This run uses the IHP SG13G2 PDK with a modified .lib file. The gates' delay, capacitance and power values were changed, so the results differ from those of the original IHP SG13G2. The other PDK files (.lef, .gds, wire RC) are unchanged.

`config.mk`:
```
export PLATFORM = ihp-sg13g2
export DESIGN_NAME = phy_rx_lane_ctrl
export DESIGN_NICKNAME = d
export VERILOG_FILES = /design/src/rtl/phy_rx_pkg.sv /design/src/rtl/phy_rx_lane_pack.sv /design/src/rtl/phy_rx_lane_ctrl.sv
export SDC_FILE = /design/constraint.sdc
export NUM_CORES = 1
export LEC_CHECK = 0
export BUFFER_PORTS_ARGS = -buffer_cell sg13g2_buf_2
export CORE_MARGIN = 17
export CORE_UTILIZATION = 55
export DETAILED_ROUTE_END_ITERATION = 10
export LIB_FILES = /design/modified/sg13g2_stdcell_typ_1p20V_25C.lib
export MAX_ROUTING_LAYER = Metal4
export PLACE_DENSITY = 0.8
export SLEW_MARGIN = 10
export SYNTH_ARGS = -nofsm -noshare
export SYNTH_HDL_FRONTEND = slang
export SYNTH_SLANG_ARGS = --single-unit
```
`constraint.sdc`:
```
create_clock -name clk_32f -period 1.1 [get_ports clk_32f]
set_input_delay 0.11 -clock clk_32f [delete_from_list [all_inputs] [get_ports clk_32f]]
set_output_delay 0.11 -clock clk_32f [all_outputs]
set_load 0.05 [all_outputs]
```
`src/rtl/phy_rx_pkg.sv`:
```
// Shared types and constants for the two-lane PHY receive controller.
// State encoding, default framing symbol and packed-word byte positions.
package phy_rx_pkg;

  typedef enum logic [1:0] {
    IDLE   = 2'd0,
    SEARCH = 2'd1,
    ACTIVE = 2'd2
  } state_t;

  localparam logic [7:0] COM_SYM_DEFAULT = 8'hBC;

  // Bit offset of each lane byte within the 32-bit packed word.
  localparam int LANE0_HI_LSB = 24;
  localparam int LANE1_HI_LSB = 16;
  localparam int LANE0_LO_LSB = 8;
  localparam int LANE1_LO_LSB = 0;

endpackage

```
`src/rtl/phy_rx_lane_pack.sv`:
```
// Two-phase byte packer: phase 0 captures the upper half, phase 1 emits the word.
// A clear discards any captured upper half and suppresses output.
module phy_rx_lane_pack
  import phy_rx_pkg::*;
(
  input  logic        clk_32f,
  input  logic        reset,
  input  logic        phase,
  input  logic        load,
  input  logic        clear,
  input  logic [7:0]  lane0,
  input  logic [7:0]  lane1,
  output logic [31:0] data_out,
  output logic        valid_out
);

  logic [7:0]  hi_lane0;
  logic [7:0]  hi_lane1;
  logic [31:0] word_next;

  // NOTE: every variable assigned in always_comb gets a default first so no latch is inferred.
  always_comb begin
    word_next                      = '0;
    word_next[LANE0_HI_LSB +: 8]   = hi_lane0;
    word_next[LANE1_HI_LSB +: 8]   = hi_lane1;
    word_next[LANE0_LO_LSB +: 8]   = lane0;
    word_next[LANE1_LO_LSB +: 8]   = lane1;
  end

  // NOTE: sequential state uses non-blocking assignments so all registers update together.
  always_ff @(posedge clk_32f) begin
    if (reset) begin
      hi_lane0  <= '0;
      hi_lane1  <= '0;
      data_out  <= '0;
      valid_out <= 1'b0;
    end else begin
      valid_out <= 1'b0;
      if (clear) begin
        hi_lane0 <= '0;
        hi_lane1 <= '0;
      end else if (load) begin
        if (!phase) begin
          hi_lane0 <= lane0;
          hi_lane1 <= lane1;
        end else begin
          data_out  <= word_next;
          valid_out <= 1'b1;
        end
      end
    end
  end

endmodule

```
`src/rtl/phy_rx_lane_ctrl.sv`:
```
// RX lane controller: COM-pair symbol lock, fault detection and lane unstriping.
// Optional loss-of-COM watchdog enabled by defining PHY_RX_LOSS_WATCHDOG_EN.
module phy_rx_lane_ctrl
  import phy_rx_pkg::*;
#(
  parameter logic [7:0] COM_SYM    = COM_SYM_DEFAULT,
  parameter int         LOCK_COUNT = 4,
  parameter int         LOSS_LIMIT = 64
) (
  input  logic        clk_32f,
  input  logic        reset,
  input  logic [7:0]  data_in_0,
  input  logic        valid_in_0,
  input  logic [7:0]  data_in_1,
  input  logic        valid_in_1,
  output logic [31:0] data_out,
  output logic        valid_out,
  output logic        locked,
  output logic        error
);

  if (LOCK_COUNT < 1 || LOCK_COUNT > 15 || LOSS_LIMIT < 1) begin : g_param_check
    $error("phy_rx_lane_ctrl: LOCK_COUNT or LOSS_LIMIT out of range");
  end

  localparam logic [3:0] LOCK_CNT4 = 4'(LOCK_COUNT);

  state_t     state;
  logic [3:0] com_cnt;
  logic       phase;

  logic       pair;
  logic       both_idle;
  logic       com_pair;
  logic       one_com;
  logic       fault;
  logic       lock_hit;
  logic       wd_fire;
  logic       pack_load;
  logic       pack_clear;
  logic [3:0] com_cnt_inc;

  always_comb begin
    pair        = valid_in_0 & valid_in_1;
    both_idle   = ~valid_in_0 & ~valid_in_1;
    com_pair    = pair & (data_in_0 == COM_SYM) & (data_in_1 == COM_SYM);
    one_com     = pair & ((data_in_0 == COM_SYM) ^ (data_in_1 == COM_SYM));
    fault       = (valid_in_0 != valid_in_1) | one_com;
    com_cnt_inc = com_cnt + 4'd1;
    lock_hit    = com_pair & (com_cnt_inc == LOCK_CNT4);
  end

`ifdef PHY_RX_LOSS_WATCHDOG_EN
  localparam int              WD_W     = $clog2(LOSS_LIMIT + 1);
  localparam logic [WD_W-1:0] WD_LIMIT = WD_W'(LOSS_LIMIT);

  logic [WD_W-1:0] wd_cnt;

  always_comb begin
    wd_fire = (state == ACTIVE) & ~fault & ~com_pair & ((wd_cnt + WD_W'(1)) == WD_LIMIT);
  end

  // Held at zero outside ACTIVE, so entering ACTIVE starts a fresh count.
  always_ff @(posedge clk_32f) begin
    if (reset || state != ACTIVE || com_pair || wd_fire) begin
      wd_cnt <= '0;
    end else begin
      wd_cnt <= wd_cnt + WD_W'(1);
    end
  end
`else
  always_comb begin
    wd_fire = 1'b0;
  end
`endif

  always_comb begin
    pack_clear = (state == ACTIVE) & (fault | wd_fire | com_pair);
    pack_load  = (state == ACTIVE) & pair & ~com_pair & ~one_com & ~wd_fire;
  end

  always_ff @(posedge clk_32f) begin
    if (reset) begin
      state   <= IDLE;
      com_cnt <= '0;
      phase   <= 1'b0;
      locked  <= 1'b0;
      error   <= 1'b0;
    end else begin
      error <= 1'b0;
      unique case (state)
        IDLE, SEARCH: begin
          if (com_pair) begin
            if (lock_hit) begin
              state   <= ACTIVE;
              locked  <= 1'b1;
              com_cnt <= '0;
              phase   <= 1'b0;
            end else begin
              state   <= SEARCH;
              com_cnt <= com_cnt_inc;
            end
          end else begin
            com_cnt <= '0;
            if (pair)           state <= SEARCH;
            else if (both_idle) state <= IDLE;
          end
        end
        ACTIVE: begin
          if (fault || wd_fire) begin
            state   <= SEARCH;
            locked  <= 1'b0;
            error   <= 1'b1;
            com_cnt <= '0;
            phase   <= 1'b0;
          end else if (com_pair) begin
            // A COM pair mid-word means lane alignment slipped.
            error <= phase;
            phase <= 1'b0;
          end else if (pair) begin
            phase <= ~phase;
          end
        end
        default: begin
          state   <= IDLE;
          locked  <= 1'b0;
          com_cnt <= '0;
          phase   <= 1'b0;
        end
      endcase
    end
  end

  phy_rx_lane_pack u_pack (
    .clk_32f   (clk_32f),
    .reset     (reset),
    .phase     (phase),
    .load      (pack_load),
    .clear     (pack_clear),
    .lane0     (data_in_0),
    .lane1     (data_in_1),
    .data_out  (data_out),
    .valid_out (valid_out)
  );

endmodule

```
`ihp-sg13g2_excerpts/config.mk`:
```
# Some lines of ihp-sg13g2/config.mk
# The design's config.mk overrides what is set with ?=.
export DONT_USE_CELLS += \
sg13g2_lgcp_1 \
sg13g2_sighold \
sg13g2_slgcp_1 \
sg13g2_dfrbp_2
export CORE_MARGIN ?= 17.5
export PLACE_DENSITY ?= 0.65
export MIN_ROUTING_LAYER    ?= Metal2
export MAX_ROUTING_LAYER    ?= Metal5
```
`ihp-sg13g2_excerpts/tech.lef`:
```
# Some lines of ihp-sg13g2/lef/sg13g2_tech.lef
LAYER Metal1
  TYPE ROUTING ;
  DIRECTION HORIZONTAL ;
  PITCH 0.42 ;
  WIDTH 0.16 ;
END Metal1
LAYER Metal2
  TYPE ROUTING ;
  DIRECTION VERTICAL ;
  PITCH 0.48 ;
  WIDTH 0.20 ;
END Metal2
LAYER Metal3
  TYPE ROUTING ;
  DIRECTION HORIZONTAL ;
  PITCH 0.42 ;
  WIDTH 0.20 ;
END Metal3
LAYER Metal4
  TYPE ROUTING ;
  DIRECTION VERTICAL ;
  PITCH 0.48 ;
  WIDTH 0.20 ;
END Metal4
LAYER Metal5
  TYPE ROUTING ;
  DIRECTION HORIZONTAL ;
  PITCH 0.42 ;
  WIDTH 0.20 ;
END Metal5
# Some lines of ihp-sg13g2/lef/sg13g2_stdcell.lef
SITE CoreSite
  CLASS CORE ;
  SIZE 0.48 BY 3.78 ;
END CoreSite
```
`ihp-sg13g2_excerpts/setRC.tcl`:
```
# Some lines of ihp-sg13g2/setRC.tcl
# Resistance in kohm and capacitance in pF, per um of wire. Final timing uses extracted values instead.
set_layer_rc -layer Metal2 -resistance 2.53519E-03 -capacitance 1.69121E-04
set_layer_rc -layer Metal3 -resistance 1.54329E-03 -capacitance 1.82832E-04
set_layer_rc -layer Metal4 -resistance 6.31424E-04 -capacitance 1.66454E-04
set_layer_rc -layer Metal5 -resistance 6.84051E-04 -capacitance 8.57431E-05
set_wire_rc -signal -resistance 2.07259E-03 -capacitance 1.73072E-04
set_wire_rc -clock -resistance 2.48603E-03 -capacitance 1.44812E-04
```
`ihp-sg13g2_excerpts/modified/cells.lib`:
```
/* Modified .lib (not the original IHP SG13G2 values) */
/* Excerpt of the modified library that the flow read. It holds, for a selection of cell families,
   the type with the most instances after synthesis of run 1. Some cells of the worst setup path
   after layout of run 1 are included. Delay tables are given for some arcs of that path, cut to the
   rows and columns near its slews and loads. Where several tables fit an arc's edges, the slowest
   sets its delay; tables that set no delay on this path are left out. Further tables are examples,
   with their first few index points only. Everything else is left out. */
/* /design/modified/sg13g2_stdcell_typ_1p20V_25C.lib (modified) */
library (sg13g2_stdcell_typ_1p20V_25C) {
  delay_model : table_lookup;
  capacitive_load_unit (1,pf);
  leakage_power_unit : "1pW";
  time_unit : "1ns";
  voltage_unit : "1V";
  nom_voltage : 1.2;
  power_lut_template (POWER_7x7ds1) {
    variable_1 : input_transition_time;
    variable_2 : total_output_net_capacitance;
  }
  lu_table_template (TIMING_DELAY_7x7ds1) {
    variable_1 : input_net_transition;
    variable_2 : total_output_net_capacitance;
  }
  power_lut_template (passive_POWER_7x1ds1) {
    variable_1 : input_transition_time;
  }
  cell (sg13g2_a21oi_2) {
    area : 14.5152;
    cell_leakage_power : 238.104;
    pin (Y) {
      direction : "output";
      function : "!((A1*A2)+B1)";
      internal_power () {
        related_pin : "B1";
        rise_power (POWER_7x7ds1) {
          index_1 ("0.0186, 0.0966, 0.174");
          index_2 ("0.001, 0.0468, 0.078");
          values ( \
            "0.0040993, 0.00504236, 0.0049655", \
            "0.00408662, 0.00463445, 0.0045856", \
            "0.0045194, 0.00440848, 0.00454442" \
          );
        }
      }
    }
    pin (A1) {
      direction : "input";
      capacitance : 0.00569678;
    }
    pin (A2) {
      direction : "input";
      capacitance : 0.00595867;
    }
    pin (B1) {
      direction : "input";
      capacitance : 0.00552731;
    }
  }
  cell (sg13g2_a221oi_1) {
    area : 14.5152;
    pin (Y) {
      direction : "output";
      function : "!((A1*A2)+(B1*B2)+C1)";
      timing () {
        related_pin : "A2";
        timing_sense : negative_unate;
        timing_type : combinational;
        when : "(A1 * B1 * !B2 * !C1)";
        cell_rise (TIMING_DELAY_7x7ds1) {
          index_1 ("0.0186, 0.0966");
          index_2 ("0.001, 0.0234, 0.039");
          values ( \
            "0.0830347, 0.222795, 0.318856", \
            "0.104222, 0.244862, 0.341068" \
          );
        }
      }
    }
    pin (A1) {
      direction : "input";
      capacitance : 0.00290722;
    }
    pin (A2) {
      direction : "input";
      capacitance : 0.00294242;
    }
    pin (B1) {
      direction : "input";
      capacitance : 0.00286604;
    }
    pin (B2) {
      direction : "input";
      capacitance : 0.00296018;
    }
    pin (C1) {
      direction : "input";
      capacitance : 0.00279878;
    }
  }
  cell (sg13g2_and2_1) {
    area : 9.072;
    cell_leakage_power : 143.114;
    pin (X) {
      direction : "output";
      function : "(A*B)";
      timing () {
        related_pin : "A";
        timing_sense : positive_unate;
        timing_type : combinational;
        cell_rise (TIMING_DELAY_7x7ds1) {
          index_1 ("0.0186, 0.0966");
          index_2 ("0.001, 0.0234");
          values ( \
            "0.0411044, 0.0837508", \
            "0.0610621, 0.104312" \
          );
        }
      }
    }
    pin (A) {
      direction : "input";
      capacitance : 0.00266969;
    }
    pin (B) {
      direction : "input";
      capacitance : 0.00266293;
    }
  }
  cell (sg13g2_buf_1) {
    area : 7.2576;
    cell_leakage_power : 130.174;
    pin (X) {
      direction : "output";
      function : "A";
    }
    pin (A) {
      direction : "input";
      capacitance : 0.00217285;
    }
  }
  cell (sg13g2_dfrbpq_1) {
    area : 48.9888;
    cell_leakage_power : 663.671;
    pin (Q) {
      direction : "output";
      function : "IQ";
      timing () {
        related_pin : "CLK";
        timing_sense : non_unate;
        timing_type : rising_edge;
        cell_rise (TIMING_DELAY_7x7ds1) {
          index_1 ("0.0186, 0.0966, 0.174");
          index_2 ("0.001, 0.0234, 0.039");
          values ( \
            "0.090661, 0.128502, 0.153626", \
            "0.112452, 0.150627, 0.175818", \
            "0.12734, 0.165445, 0.190629" \
          );
        }
      }
    }
    pin (CLK) {
      direction : "input";
      capacitance : 0.00301895;
      internal_power () {
        rise_power (passive_POWER_7x1ds1) {
          index_1 ("0.0186, 0.0966, 0.174");
          values ( \
            "0.0125934, 0.012153, 0.0121831" \
          );
        }
      }
    }
    pin (D) {
      direction : "input";
      capacitance : 0.00154739;
    }
    pin (RESET_B) {
      direction : "input";
      capacitance : 0.00554446;
    }
    ff (IQ,IQN) {
      clear : "RESET_B'";
      clocked_on : "CLK";
      next_state : "D";
    }
  }
  cell (sg13g2_dlygate4sd3_1) {
    area : 16.3296;
    pin (X) {
      direction : "output";
      function : "A";
      timing () {
        related_pin : "A";
        timing_sense : positive_unate;
        timing_type : combinational;
        cell_fall (TIMING_DELAY_7x7ds1) {
          index_1 ("0.0186, 0.0966");
          index_2 ("0.001, 0.0234");
          values ( \
            "0.380466, 0.463275", \
            "0.4262, 0.508983" \
          );
        }
      }
    }
    pin (A) {
      direction : "input";
      capacitance : 0.00144168;
    }
  }
  cell (sg13g2_inv_1) {
    area : 5.4432;
    cell_leakage_power : 60.4831;
    pin (Y) {
      direction : "output";
      function : "!(A)";
      timing () {
        related_pin : "A";
        timing_sense : negative_unate;
        timing_type : combinational;
        cell_rise (TIMING_DELAY_7x7ds1) {
          index_1 ("0.0186, 0.0966");
          index_2 ("0.001, 0.0234, 0.039");
          values ( \
            "0.0119275, 0.0492402, 0.0743195", \
            "0.0231034, 0.0738798, 0.0999584" \
          );
        }
      }
    }
    pin (A) {
      direction : "input";
      capacitance : 0.00361299;
    }
  }
  cell (sg13g2_nand2_1) {
    area : 7.2576;
    cell_leakage_power : 77.9958;
    pin (Y) {
      direction : "output";
      function : "!(A*B)";
      timing () {
        related_pin : "B";
        timing_sense : negative_unate;
        timing_type : combinational;
        cell_fall (TIMING_DELAY_7x7ds1) {
          index_1 ("0.174, 0.3294, 0.6408");
          index_2 ("0.001, 0.0234");
          values ( \
            "0.0628755, 0.166905", \
            "0.0784831, 0.210448", \
            "0.0992162, 0.278201" \
          );
        }
      }
      internal_power () {
        related_pin : "B";
        rise_power (POWER_7x7ds1) {
          index_1 ("0.0186, 0.0966");
          index_2 ("0.001, 0.0234");
          values ( \
            "0.00145779, 0.00156805", \
            "0.00134379, 0.00146632" \
          );
        }
      }
    }
    pin (A) {
      direction : "input";
      capacitance : 0.00354969;
    }
    pin (B) {
      direction : "input";
      capacitance : 0.00366309;
    }
  }
  cell (sg13g2_nor2_1) {
    area : 7.2576;
    cell_leakage_power : 83.7527;
    pin (Y) {
      direction : "output";
      function : "!(A+B)";
    }
    pin (A) {
      direction : "input";
      capacitance : 0.00346638;
    }
    pin (B) {
      direction : "input";
      capacitance : 0.00332773;
    }
  }
  cell (sg13g2_nor4_2) {
    area : 21.7728;
    pin (Y) {
      direction : "output";
      function : "!(A+B+C+D)";
      timing () {
        related_pin : "D";
        timing_sense : negative_unate;
        timing_type : combinational;
        cell_rise (TIMING_DELAY_7x7ds1) {
          index_1 ("0.0186, 0.0966, 0.174");
          index_2 ("0.001, 0.0468, 0.078");
          values ( \
            "0.0361142, 0.19715, 0.304283", \
            "0.0501916, 0.212008, 0.319554", \
            "0.0605578, 0.227845, 0.335287" \
          );
        }
      }
    }
    pin (A) {
      direction : "input";
      capacitance : 0.00656512;
    }
    pin (B) {
      direction : "input";
      capacitance : 0.00651756;
    }
    pin (C) {
      direction : "input";
      capacitance : 0.00646615;
    }
    pin (D) {
      direction : "input";
      capacitance : 0.00630873;
    }
  }
  cell (sg13g2_o21ai_1) {
    area : 9.072;
    cell_leakage_power : 174.763;
    pin (Y) {
      direction : "output";
      function : "!((A1+A2)*B1)";
      timing () {
        related_pin : "A1";
        timing_sense : negative_unate;
        timing_type : combinational;
        cell_rise (TIMING_DELAY_7x7ds1) {
          index_1 ("0.0186, 0.0966");
          index_2 ("0.001, 0.0234, 0.039");
          values ( \
            "0.0427786, 0.143121, 0.21183", \
            "0.0610229, 0.16386, 0.23275" \
          );
        }
      }
    }
    pin (A1) {
      direction : "input";
      capacitance : 0.003911;
    }
    pin (A2) {
      direction : "input";
      capacitance : 0.0038751;
    }
    pin (B1) {
      direction : "input";
      capacitance : 0.00372317;
    }
  }
  cell (sg13g2_or4_1) {
    area : 14.5152;
    cell_leakage_power : 217.191;
    pin (X) {
      direction : "output";
      function : "(A+B+C+D)";
      timing () {
        related_pin : "D";
        timing_sense : positive_unate;
        timing_type : combinational;
        cell_fall (TIMING_DELAY_7x7ds1) {
          index_1 ("0.0186, 0.0966");
          index_2 ("0.001, 0.0234");
          values ( \
            "0.121017, 0.195598", \
            "0.143255, 0.218141" \
          );
        }
      }
    }
    pin (A) {
      direction : "input";
      capacitance : 0.00300191;
    }
    pin (B) {
      direction : "input";
      capacitance : 0.00289669;
    }
    pin (C) {
      direction : "input";
      capacitance : 0.00285869;
    }
    pin (D) {
      direction : "input";
      capacitance : 0.00276346;
    }
  }
  cell (sg13g2_tiehi) {
    area : 7.2576;
    cell_leakage_power : 116.132;
    pin (L_HI) {
      direction : "output";
      function : "1";
    }
  }
  cell (sg13g2_xnor2_1) {
    area : 14.5152;
    cell_leakage_power : 319.418;
    pin (Y) {
      direction : "output";
      function : "!(A^B)";
      timing () {
        related_pin : "A";
        timing_sense : non_unate;
        timing_type : combinational;
        cell_rise (TIMING_DELAY_7x7ds1) {
          index_1 ("0.0186, 0.0966");
          index_2 ("0.001, 0.0234, 0.039");
          values ( \
            "0.0549401, 0.188279, 0.27911", \
            "0.0827572, 0.220769, 0.311968" \
          );
        }
      }
    }
    pin (A) {
      direction : "input";
      capacitance : 0.00624019;
    }
    pin (B) {
      direction : "input";
      capacitance : 0.00564802;
    }
  }
}
```
Results with the modified .lib:
* After elaboration in Yosys (flattened, before gate mapping)
Index checks and enable logic that the tools add are counted.
** Storage, ports and cells
- Flip-flop bits (word level) :: 58
- Bits of input ports :: 20
- Output and inout port bits :: 35
- Logic and storage cells :: 75
** Operators by class
- Add/subtract/negate cells :: 1
- Equal/unequal tests :: 11
- Mux-type cells :: 23
- Bitwise gates (word level) :: 21
- Reduce and logical (&&, ||, !) cells :: 10
** Operator list (count)
- 8-bit == test, second input constant :: 2
- 4-bit two-way mux :: 3
- 1-bit two-way mux :: 11
- 1-bit AND :: 10
- 2-bit two-way mux :: 5
- 3-bit AND reduction :: 3
- 4-bit != test, second input constant :: 2
- 1-bit inverter :: 8
- 4-bit case mux with 2 select lines :: 1
- 2-bit != test, second input constant :: 3
- 2-bit OR reduction :: 3
- 4-bit by 1-bit adder with 4-bit output, second input constant :: 1
- 4-bit by 3-bit == test with 1-bit output, second input constant :: 1
- 1-bit case mux with 2 select lines :: 2
- 2-bit case mux with 2 select lines :: 1
- 2-bit AND reduction :: 2
- 3-bit OR reduction :: 1
- 2-bit by 1-bit == test with 1-bit output, second input constant :: 1
- 2-bit == test, second input constant :: 1
- 2-bit zero test :: 1
- 1-bit OR :: 2
- 1-bit != test :: 1
- 1-bit bitwise XOR :: 1

* Depth between registers and ports, before layout
Gate-level depths: netlist of run 1.
- Depth after elaboration :: 8
- Gate-level depth with buffers :: 8
- Mapped depth without buffers :: 5

* By module
Synthesis of run 1 repeated with hierarchy kept, for this count alone.
** Second synthesis, totals
- Cell total of the unflattened synthesis :: 252
- Area total of the unflattened synthesis :: 5029.5 um^2
** By module, submodules not included
- phy_rx_lane_pack :: instances 1, cells an instance 180, area each 3960.8 um^2
- phy_rx_lane_ctrl :: instances 1, cells an instance 72, area each 1068.7 um^2

* Worst setup path after synthesis of run 1
OpenSTA, ideal clock, no wires.
- Path type :: in2reg
- Start :: input data_in_0[7]
- End :: register u_pack.data_out[15]
- Arrival :: 0.850 ns
- Slack :: 0.179 ns
- Stages on the path :: 8
- Buffers on the path :: 3
- Cell sequence :: nand4_1 -> or4_1 -> buf_4 -> nand4_1 -> buf_8 -> buf_16 -> nand2_2 -> a21oi_2
** Between the ends
- Cells in the longest elaborated chain, start to end :: 8
- Elaborated cells on any way between the ends :: 14
- Those cells by class :: 1 x eq/ne; 12 x bitwise; 1 x reduce/logical
** RTL lines
- start: declaration :: RTL line phy_rx_lane_ctrl.sv:12 : input logic [7:0] data_in_0,
- 8-bit == test :: RTL line phy_rx_lane_ctrl.sv:46, phy_rx_lane_ctrl.sv:47
- 1-bit bitwise XOR :: RTL line phy_rx_lane_ctrl.sv:47 : one_com = pair & ((data_in_0 == COM_SYM) ^ (data_in_1 == COM_SYM));
- 1-bit AND :: RTL line phy_rx_lane_ctrl.sv:47
- 1-bit OR :: RTL line phy_rx_lane_ctrl.sv:48 : fault = (valid_in_0 != valid_in_1) | one_com;
- 1-bit OR :: RTL line phy_rx_lane_ctrl.sv:78 : pack_clear = (state == ACTIVE) & (fault | wd_fire | com_pair);
- 1-bit AND :: RTL line phy_rx_lane_ctrl.sv:78
- 1-bit inverter (no line)
- 3-bit AND reduction (no line)
- end signal: assignment :: RTL line phy_rx_lane_pack.sv:47 : data_out <= word_next;
- end: declaration :: RTL line phy_rx_lane_pack.sv:13 : output logic [31:0] data_out,
Parallel ways exist; a longest one is shown, timed or not.
A chain may end at the register's enable or synchronous reset.

* Worst setup path in the final report of run 1
- Start :: input data_in_0[6]
- End :: register com_cnt[1]
** Between the ends
- Cells in the longest elaborated chain, start to end :: 7
- Elaborated cells on any way between the ends :: 11
- Those cells by class :: 2 x eq/ne; 3 x mux; 6 x bitwise
** RTL lines
- 8-bit == test * :: RTL line phy_rx_lane_ctrl.sv:46, phy_rx_lane_ctrl.sv:47
- 1-bit AND (2 in a row) :: RTL line phy_rx_lane_ctrl.sv:46 : com_pair = pair & (data_in_0 == COM_SYM) & (data_in_1 == COM_SYM);
- 1-bit AND :: RTL line phy_rx_lane_ctrl.sv:50 : lock_hit = com_pair & (com_cnt_inc == LOCK_CNT4);
- 4-bit two-way mux :: RTL line phy_rx_lane_ctrl.sv:94 : if (lock_hit) begin
- 4-bit two-way mux :: RTL line phy_rx_lane_ctrl.sv:93 : if (com_pair) begin
- 4-bit case mux with 2 select lines :: RTL line phy_rx_lane_ctrl.sv:91 : unique case (state)
- end signal: assignment :: RTL line phy_rx_lane_ctrl.sv:101 : com_cnt <= com_cnt_inc;
- end: declaration :: RTL line phy_rx_lane_ctrl.sv:29 : logic [3:0] com_cnt;
Mark *: on every way between the ends. The rest lies on a longest branch, timed or not.

* The excerpt's cells in the synthesized netlist of run 1
** Instances and area
- nand2_1 :: count 76, area of all instances 551.6 um^2
- dfrbpq_1 :: count 58, area of all instances 2841.4 um^2
- a21oi_2 :: count 30, area of all instances 435.5 um^2
- buf_1 :: count 11, area of all instances 79.8 um^2
- nor2_1 :: count 8, area of all instances 58.1 um^2
- inv_1 :: count 8, area of all instances 43.5 um^2
- o21ai_1 :: count 6, area of all instances 54.4 um^2
- nor4_2 :: count 4, area of all instances 87.1 um^2
- and2_1 :: count 4, area of all instances 36.3 um^2
- a221oi_1 :: count 3, area of all instances 43.5 um^2
- xnor2_1 :: count 2, area of all instances 29.0 um^2
- or4_1 :: count 1, area of all instances 14.5 um^2
- tiehi :: count 1, area of all instances 7.3 um^2
- types not in the excerpt (17) :: count 97, area of all instances 1173.8 um^2
- total :: count 309, area of all instances 5455.8 um^2

* Cell delays on the worst setup path of the routed design of run 1
Extracted parasitics: loads include the wires, and delays are computed at the effective capacitance, not at the whole load.
** Launch
- Path type :: in2reg
- Input arrival :: 0.1100 ns
** Arc by arc
- dlygate4sd3_1 :: arc A to X, edges fall to fall, wire delay to the input 0.0000 ns, input transition 0.0001 ns, load 0.0077 pF, arc delay 0.3944 ns
- buf_2 :: arc A to X, edges fall to fall, wire delay to the input 0.0002 ns, input transition 0.0531 ns, load 0.0185 pF, arc delay 0.1067 ns
- nand2b_1 :: arc A_N to Y, edges fall to fall, wire delay to the input 0.0002 ns, input transition 0.0432 ns, load 0.0130 pF, arc delay 0.1056 ns
- or4_1 :: arc D to X, edges fall to fall, wire delay to the input 0.0001 ns, input transition 0.0755 ns, load 0.0142 pF, arc delay 0.1812 ns
- buf_2 :: arc A to X, edges fall to fall, wire delay to the input 0.0002 ns, input transition 0.0677 ns, load 0.0266 pF, arc delay 0.1257 ns
- nor4_2 :: arc D to Y, edges fall to rise, wire delay to the input 0.0003 ns, input transition 0.0566 ns, load 0.0310 pF, arc delay 0.1486 ns
- nand2_1 :: arc B to Y, edges rise to fall, wire delay to the input 0.0005 ns, input transition 0.1788 ns, load 0.0035 pF, arc delay 0.0749 ns
- a221oi_1 :: arc A2 to Y, edges fall to rise, wire delay to the input 0.0000 ns, input transition 0.0428 ns, load 0.0027 pF, arc delay 0.1002 ns
** End of the path
- Arrival :: 1.3488 ns
- Required time :: 1.3712 ns
- Slack :: 0.0224 ns

Results with the modified .lib:
==> results of run 1 <==
-- per-layer routing --
metal,up-vias,part of all wire (%),global-route usage [%]
Metal1,1355,-,-
Metal2,1227,54,23.1
Metal4,0,5.4,0.867
Metal5,-,0,-
Metal3,90,41,12.8
-- synth_stat cells --
master / count / area share [%]
buf_4: 2 / 0.53
nor4_1: 2 / 0.40
a22oi_1: 2 / 0.40
dfrbpq_1: 58 / 52
nor2b_1: 3 / 0.50
inv_1: 8 / 0.80
nand3b_1: 1 / 0.23
nand3_1: 5 / 0.83
a21o_1: 2 / 0.47
a21oi_1: 28 / 4.7
or4_1: 1 / 0.27
nand2_2: 29 / 5.8
buf_16: 4 / 3.3
and4_1: 2 / 0.53
buf_2: 1 / 0.17
o21ai_1: 6 / 1.0
buf_8: 3 / 1.3
nor2_1: 8 / 1.1
nor4_2: 4 / 1.6
nand2b_1: 3 / 0.50
a221oi_1: 3 / 0.80
or3_1: 1 / 0.23
a21oi_2: 30 / 8.0
nand2_1: 76 / 10
nor3_1: 4 / 0.67
tiehi: 1 / 0.13
and2_1: 4 / 0.67
buf_1: 11 / 1.5
nand4_1: 5 / 1.0
xnor2_1: 2 / 0.53
-- final cells by class --
type,count,area (um2)
clock buffer,17,392
clock inverter,6,32.7
fill,412,2230
inverter,8,43.5
multi-input combinational,221,2200
sequential,58,2840
tie,58,421
timing repair buffer,108,1180
-- worst paths after layout --
kind | to | slack (ns)
hold reg to reg | u_pack.data_out[23] | 0.18
setup reg to reg | u_pack.data_out[22] | 0.16
setup / recovery | com_cnt[1] | 0.02
hold / removal | u_pack.data_out[23] | 0.18
-- cell families (layout without fill, tap and decap cells) --
group	Yosys count	in the layout
and+or+nand+nor	148	148
AOI/OAI and AO/OA	71	71
DFF	58	58
buffers and inverters	29	139
xor gates and xnor gates	2	2
other	1	58
-- flip-flops by register name, summed over array words and instances (netlist names) --
signal,cells
u_pack.data_out,32
u_pack.hi_lane0,8
u_pack.hi_lane1,8
com_cnt,4
state,2
error,1
locked,1
phase,1
u_pack.valid_out,1
-- stage by stage --
stage	hold slack, ns	util, %	cell area, um2	TNS (ns)
final	0.182	76.1	7110	0
after floorplan	0.170	-	5870	0
after global routing	0.194	76.1	7110	-0.00573
after detailed placement	0.178	67.9	6340	-0.0349
after global placement	0.172	67.9	6340	0
after CTS	0.180	75.8	7080	0
-- tightest hold or removal path, stage by stage (launching register included) --
cell and delay, ns:
dfrbpq_1 0.11, nand2_2 0.03, a21oi_2 0.03
-- power by group --
| part | switching, mW | internal (mW) |
|---|---|---|
| clock network | 0.638 | 0.958 |
| registers | 0.00288 | 3.25 |
| logic | 0.101 | 0.0692 |
-- timing repair --
action,CTS,global route
setup endpoints to repair,0,10
hold endpoints to repair,36,0
setup buffers,0,3
resized for setup,0,5
hold buffers,19,0
==> summary.md, run 1 <==
| Metric | Value |
|---|---|
| Outcome | `finished with violations` |
| Violated checks | `fanout limit` |
| Post-Place Worst Slack | `-0.0279 ns` |
| Largest family of logic cells by synthesized area | `simple AND/OR/NAND/NOR gates` |
| Final Hold Vio Count | `0` |
| Skew-Pair Late Insertion Delay | `around 0.35 ns` |
| Antenna Nets Post-Route | `0` |
| Final Skew | `around 0.0027 ns` |
| Commonest non-fill, non-tap cell in the layout | `nand2_1` |
| Initial Util | `58.4%` |
| Worst Path Max Fanout | `5` |
| Vias | `2,672` |
| Final setup vio count | `0` |
| Fin cells | `approximately 480` |
| Reg2Reg Depth | `7` |
| GR Util All Layers | `between 10 and 15%` |
| Max-fanout violation count | `1` |
| Most frequent cells in the layout | `nand2_1 (75), buf_2 (64), dfrbpq_1 (58), tiehi (58)` |
| First drt pass iteration count | `4` |
| Worst Max-Slew Pin Slew | `0.208 ns` |
| Seq cells post-synth | `just under 60` |
| Required time worst endpoint | `1.37 ns` |
| Hpwl dp | `8010 um` |
| H-tree Lvls | `4` |
| Crit end category | `register` |
| Vias per inst | `5.61` |
| Clock period minus worst slack | `1.08 ns` |
| Crit-path max cell delay | `0.39 ns` |
| RD Place Congestion | `0.620` |
| Horiz. Die Dim | `134 um` |
| Max cap viols | `0` |
| Critical path launch point type | `primary input` |
| Synth Instances | `309` |
| Largest net degree at the start of global routing | `17` |
| CTS Root Cell | `buf_4` |
| Post-synthesis sequential area ratio | `52.1%` |
| CTS sink cnt | `58` |
| Core Area | `approximately 9300 um2` |
| Synthesized area per cell | `17.7 um2` |
| Port Buffers | `54` |
| Number of global-route vias before repair | `2,810` |
| Critical-path cell list | `dlygate4sd3_1, buf_2, nand2b_1, or4_1, buf_2, nor4_2, nand2_1, a221oi_1` |
| FP Rows | `25` |
| Cts bufs inserted | `17` |
| Power density cells | `706 nW/um2` |
| CP Buf/Inv Count | `3` |
| Total wire length | `10,800 um` |
| Global-route wire length before repair | `17,400 um` |
| Worst path depth | `8` |
| XOR/XNOR Fraction of Synth Area | `0.532%` |
| I/O pins | `55` |
| Share of layout cells above drive strength 1 | `32.1%` |
| Worst-path clk slew | `~0.03 ns` |
| Hold Crit Depth | `2` |
| Most frequent cell on the critical path | `buf_2` |
| Placed Instances | `between 400 and 500` |
| Reg2Reg Launch Point | `state[0]` |
| DR WL/cell | `22.8 um` |
| Post-synthesis compound-gate area fraction | `15.3%` |
| Peak supply drop | `0.00568 V` |
| CTS Buffer Depth | `2` |
| WP data arrival | `1.35 ns` |
| Sum of routed wire segments on Metal2 | `5840 um` |
| Hold/Removal Path Class | `reg2reg` |
| Simple-Gate Fraction of Synth Area | `24.4%` |
| Mapped Area | `about 5500 um2` |
| Starting DRC count in detailed routing | `between 200 and 250` |
| Die area | `17,800 um2` |
| Layout area overhead | `30.4%` |
| Hold Startpoint | `u_pack.data_out[23]` |
| Slowest-stage cell, CP | `dlygate4sd3_1` |
| Yosys Warn Count | `1` |
| DRC errors left | `0` |
| Die height | `134 um` |
| Worst relative slew slack | `approximately 90%` |
| Final setup margin | `0.0224 ns` |
| Final Max Tran Viols | `0` |
| Critical path's top delay family | `buffers and inverters` |
| CTS tree | `built` |
| Kind of critical path | `in2reg` |
| FMAX | `928 MHz` |
| Fin nets | `492` |
| Worst setup startpoint | `data_in_0[6]` |
| Well Taps | `0` |
| Final cycle utilization of the critical path | `98.0%` |
| Metal3 Routed Length | `4410 um` |
| Antenna violations before repair | `0` |
| Antenna Cells | `0` |
| Post-synthesis mux area share | `0%` |
| LEAKAGE | `slightly below 300 nW` |
| Netlist cell types | `30` |
| Total power | `5.02 mW` |
| Metal4 routed WL | `~580 um` |
| Remaining global-route overflow | `0` |
Power figures use the tool's default switching activity.
==> inputs of run 2 (changes only) <==
Settings changed: ABC_AREA set to 1, PLACE_DENSITY 0.8 to unset, PLACE_DENSITY_LB_ADDON set to 0.25.
Results with the modified .lib:
==> run 2 against run 1 <==
Effect of this change:
- the run still ends with fanout limit unresolved
- first-iteration DRC count decreased by 39%
- die area down 0.37%
- critical path type unchanged
- clock skew down 0.00062 ns
- count of clock-buffer cells in the layout stayed put
- final cell count increased by 1.1%
- highest routed layer unchanged
- sequential share of layout area is 1.2 points higher
- largest cell class unchanged
- largest power group unchanged
- core utilization fell by 2.2 points
- clock power is essentially flat
==> summary.md, run 2 <==
| Metric | Value |
|---|---|
| CTS tree | `built` |
| Flop pwr share | `64.7% (about the same)` |
| Pint | `4.28 mW (about the same)` |
| Total wire length | `9600 um (-11%)` |
| Max cap viols | `0 (unchanged)` |
| Hpwl dp | `7110 um (-11%)` |
| RD Place Congestion | `0.616 (-0.53%)` |
| Peak supply drop | `0.00630 V (+11%)` |
| DRC errors left | `0 (unchanged)` |
| Final setup vio count | `0 (unchanged)` |
| Skew-Pair Late Insertion Delay | `0.35 ns (about the same)` |
| Worst Max-Slew Pin Slew | `0.254 ns (+0.0460 ns)` |
| Vias | `2,374 (-11%)` |
| Post-synthesis sequential area ratio | `52.3% (+0.26 points)` |
| CTS Buffer Depth | `2 (unchanged)` |
| Yosys Warn Count | `1 (unchanged)` |
| Max-fanout violation count | `1 (unchanged)` |
| Mapped Area | `5430 um2 (-0.50%)` |
| Global-route wire length before repair | `15,600 um (-10%)` |
| Power density cells | `728 nW/um2 (+3.1%)` |
| Port Buffers | `54 (unchanged)` |
| Final cycle utilization of the critical path | `91.1% (-6.8 points)` |
| I/O pins | `55 (unchanged)` |
| Die area | `17,800 um2 (-0.37%)` |
| Synthesized area per cell | `16.9 um2 (-4.2%)` |
| Antenna Nets Post-Route | `0 (unchanged)` |
| Hold/Removal Path Class | `reg2reg` |
| Placed Instances | `439 (+1.9%)` |
| Worst Path Max Fanout | `8 (+3)` |
| Critical path's top delay family | `buffers and inverters` |
| FP Rows | `25 (unchanged)` |
| Antenna Cells | `0 (unchanged)` |
| CP Buf/Inv Count | `4 (+1)` |
| RSZ-0062 raised after global routing | `false` |
| First drt pass iteration count | `4 (unchanged)` |
| NetSw | `0.753 mW (+1.5%)` |
| Number of global-route vias before repair | `2,577 (-8.3%)` |
| Synth area leaders | `dfrbpq_1 (52%), nor2_1 (14%), nor3_2 (9.6%)` |
| Layout area overhead | `27.3%` |
| Violated checks | `fanout limit` |
| Metal3 Routed Length | `4040 um (-8.5%)` |
| FF-to-FF setup slack | `0.24 ns (+0.08 ns)` |
| Largest net degree at the start of global routing | `17 (unchanged)` |
| Outcome | `finished with violations` |
| Required time worst endpoint | `1.38 ns (about the same)` |
| Antenna violations before repair | `0 (unchanged)` |
| Top Registers | `u_pack.data_out x32, u_pack.hi_lane0 x8, u_pack.hi_lane1 x8` |
| Final Skew | `0.00212 ns (-0.000621 ns)` |
| Slowest-stage cell, CP | `dlygate4sd3_1` |
| Sum of routed wire segments on Metal2 | `5340 um (-8.6%)` |
| GR Util All Layers | `11.1% (-1.2 points)` |
| Synth area leader | `dfrbpq_1` |
| Remaining global-route overflow | `0 (unchanged)` |
| Ys flop type | `dfrbpq_1` |
| Initial Util | `58.1% (-0.29 points)` |
| CTS Root Cell | `buf_4` |
| Hold Crit Depth | `2 (unchanged)` |
| CTS sink cnt | `58 (unchanged)` |
| Fin Setup TNS | `0 ns (unchanged)` |
| Most frequent cells in the layout | `nor2_1 (101), dfrbpq_1 (58), tiehi (58), buf_2 (57), nor3_2 (32)` |
| Kind of critical path | `in2reg` |
| Sw Ratio | `15.0% (+0.20 points)` |
| Cts bufs inserted | `17 (unchanged)` |
| Starting DRC count in detailed routing | `139 (-39%)` |
| Top-area cell type share of the netlist area | `52.3% (+0.26 points)` |
| Post-synth top cells | `nor2_1 (101), dfrbpq_1 (58), nor3_2 (32)` |
| Commonest non-fill, non-tap cell in the layout | `nor2_1` |
| Die height | `133 um (-0.19%)` |
| Resize count post-CTS | `0 (unchanged)` |
| Share of layout cells above drive strength 1 | `26.6% (-5.5 points)` |
| Clock period minus worst slack | `1.00 ns (-0.0752 ns)` |
| Max FFs per register | `32 (unchanged)` |
| Netlist cell types | `23 (-23%)` |
| FMAX | `998 MHz (+7.5%)` |
| Logic pwr share | `3.4% (about the same)` |
| Top-count cell post-synth | `nor2_1` |
| Synth Instances | `321 (+3.9%)` |
| Final Hold Vio Count | `0 (unchanged)` |
| WP data arrival | `1.29 ns (-0.06 ns)` |
| Metal4 routed WL | `222 um (-62%)` |
| Worst path depth | `13 (+5)` |
| Crit end category | `register` |
| Final Max Tran Viols | `0 (unchanged)` |
| Fillcell total | `438 (+6.3%)` |
| Core Area | `9340 um2 (unchanged)` |
| H-tree Lvls | `4 (unchanged)` |
| Crit-path max cell delay | `0.39 ns (about the same)` |
| Critical-path cell list | `dlygate4sd3_1, buf_2, nor2b_1, nand2_2, nor2_2, nor2_2, inv_1, nor3_2, nor2b_2, buf_1, nor2b_1, a21oi_1, nor2_1` |
| Reg2Reg Depth | `9 (+2)` |
| Critical path launch point type | `primary input` |
| Well Taps | `0 (unchanged)` |
| Fin cells | `481 (+1.1%)` |
| Worst relative slew slack | `89.9% (-1.8 points)` |
| Vias per inst | `4.94 (-12%)` |
| LEAKAGE | `313 nW (+6.1%)` |
| Seq cells post-synth | `58 (unchanged)` |
| Top reg by flops | `u_pack.data_out` |
| Worst-path clk slew | `0.03 ns (about the same)` |
| Horiz. Die Dim | `133 um (-0.19%)` |
| Fin nets | `497 (+1.0%)` |
| DR WL/cell | `20.0 um (-12%)` |
| Clock power frac | `31.9% (about the same)` |
==> run 2: cell type report <==
type / count / area [um2] / share of cell area (%)
clock inverters: 6 / 32.7 / 0.473
multi-input cells: 221 / 2090 / 30.2
clock buffers: 17 / 392 / 5.67
tie cells: 58 / 421 / 6.09
flip-flops and latches: 58 / 2840 / 41.1
repair buffers: 95 / 982 / 14.2
inverters: 26 / 154 / 2.23
==> run 2: path summary, 6_finish.rpt <==
path                       from                  to
max reg2reg            state[1]  u_pack.hi_lane1[2]
min reg2reg  u_pack.data_out[1]  u_pack.data_out[1]
min          u_pack.data_out[1]  u_pack.data_out[1]
max                data_in_1[4]  u_pack.hi_lane1[2]
==> run 2: kinds of logic after synthesis <==
group	count (synthesis)	share of synthesized area (%)
AND/OR/NAND/NOR	198	34.3
flip-flops	58	52.3
buffers and inverters	41	9.09
AO/OA/AOI/OAI	21	3.57
XOR/XNOR	2	0.535
other	1	0.134
==> run 2: power groups by stage <==
stage	combinational, mW	sequential [mW]	clock, mW
after floorplan	0.0786	3.29	0
after global placement	0.130	3.29	0
after detailed placement	0.130	3.29	0
after CTS	0.168	3.25	1.63
after global routing	0.191	3.25	1.74
final	0.172	3.25	1.60
==> run 2: timing repair <==
action,4_1_cts,5_1_grt
endpoints found under the hold margin,35,0
setup buffers,0,0
hold buffers,19,0
==> run 2: per-layer routing <==
layer,track usage (%),share of wire [%],up-vias
Metal1,-,-,1317
Metal2,20.1,56,1020
Metal3,12.6,42,37
Metal4,0.211,2.3,0
Metal5,-,0,-
==> run 2: tightest hold or removal path, delay by kind of cell (launching register included) <==
family / cells / cell delay, ns
DFF: 1 / 0.10
and+or+nand+nor: 2 / 0.05
==> run 2: stage by stage <==
stage	cell area [um2]	setup slack, ns	total power [mW]	utilization [%]	hold slack (ns)
after floorplan	5840	0.411	3.37	-	0.174
after global placement	6170	0.214	3.42	66.1	0.166
after detailed placement	6170	0.185	3.42	66.1	0.166
after CTS	6910	0.116	5.05	73.9	0.173
after global routing	6910	0.0696	5.18	73.9	0.181
final	6910	0.0976	5.03	73.9	0.171
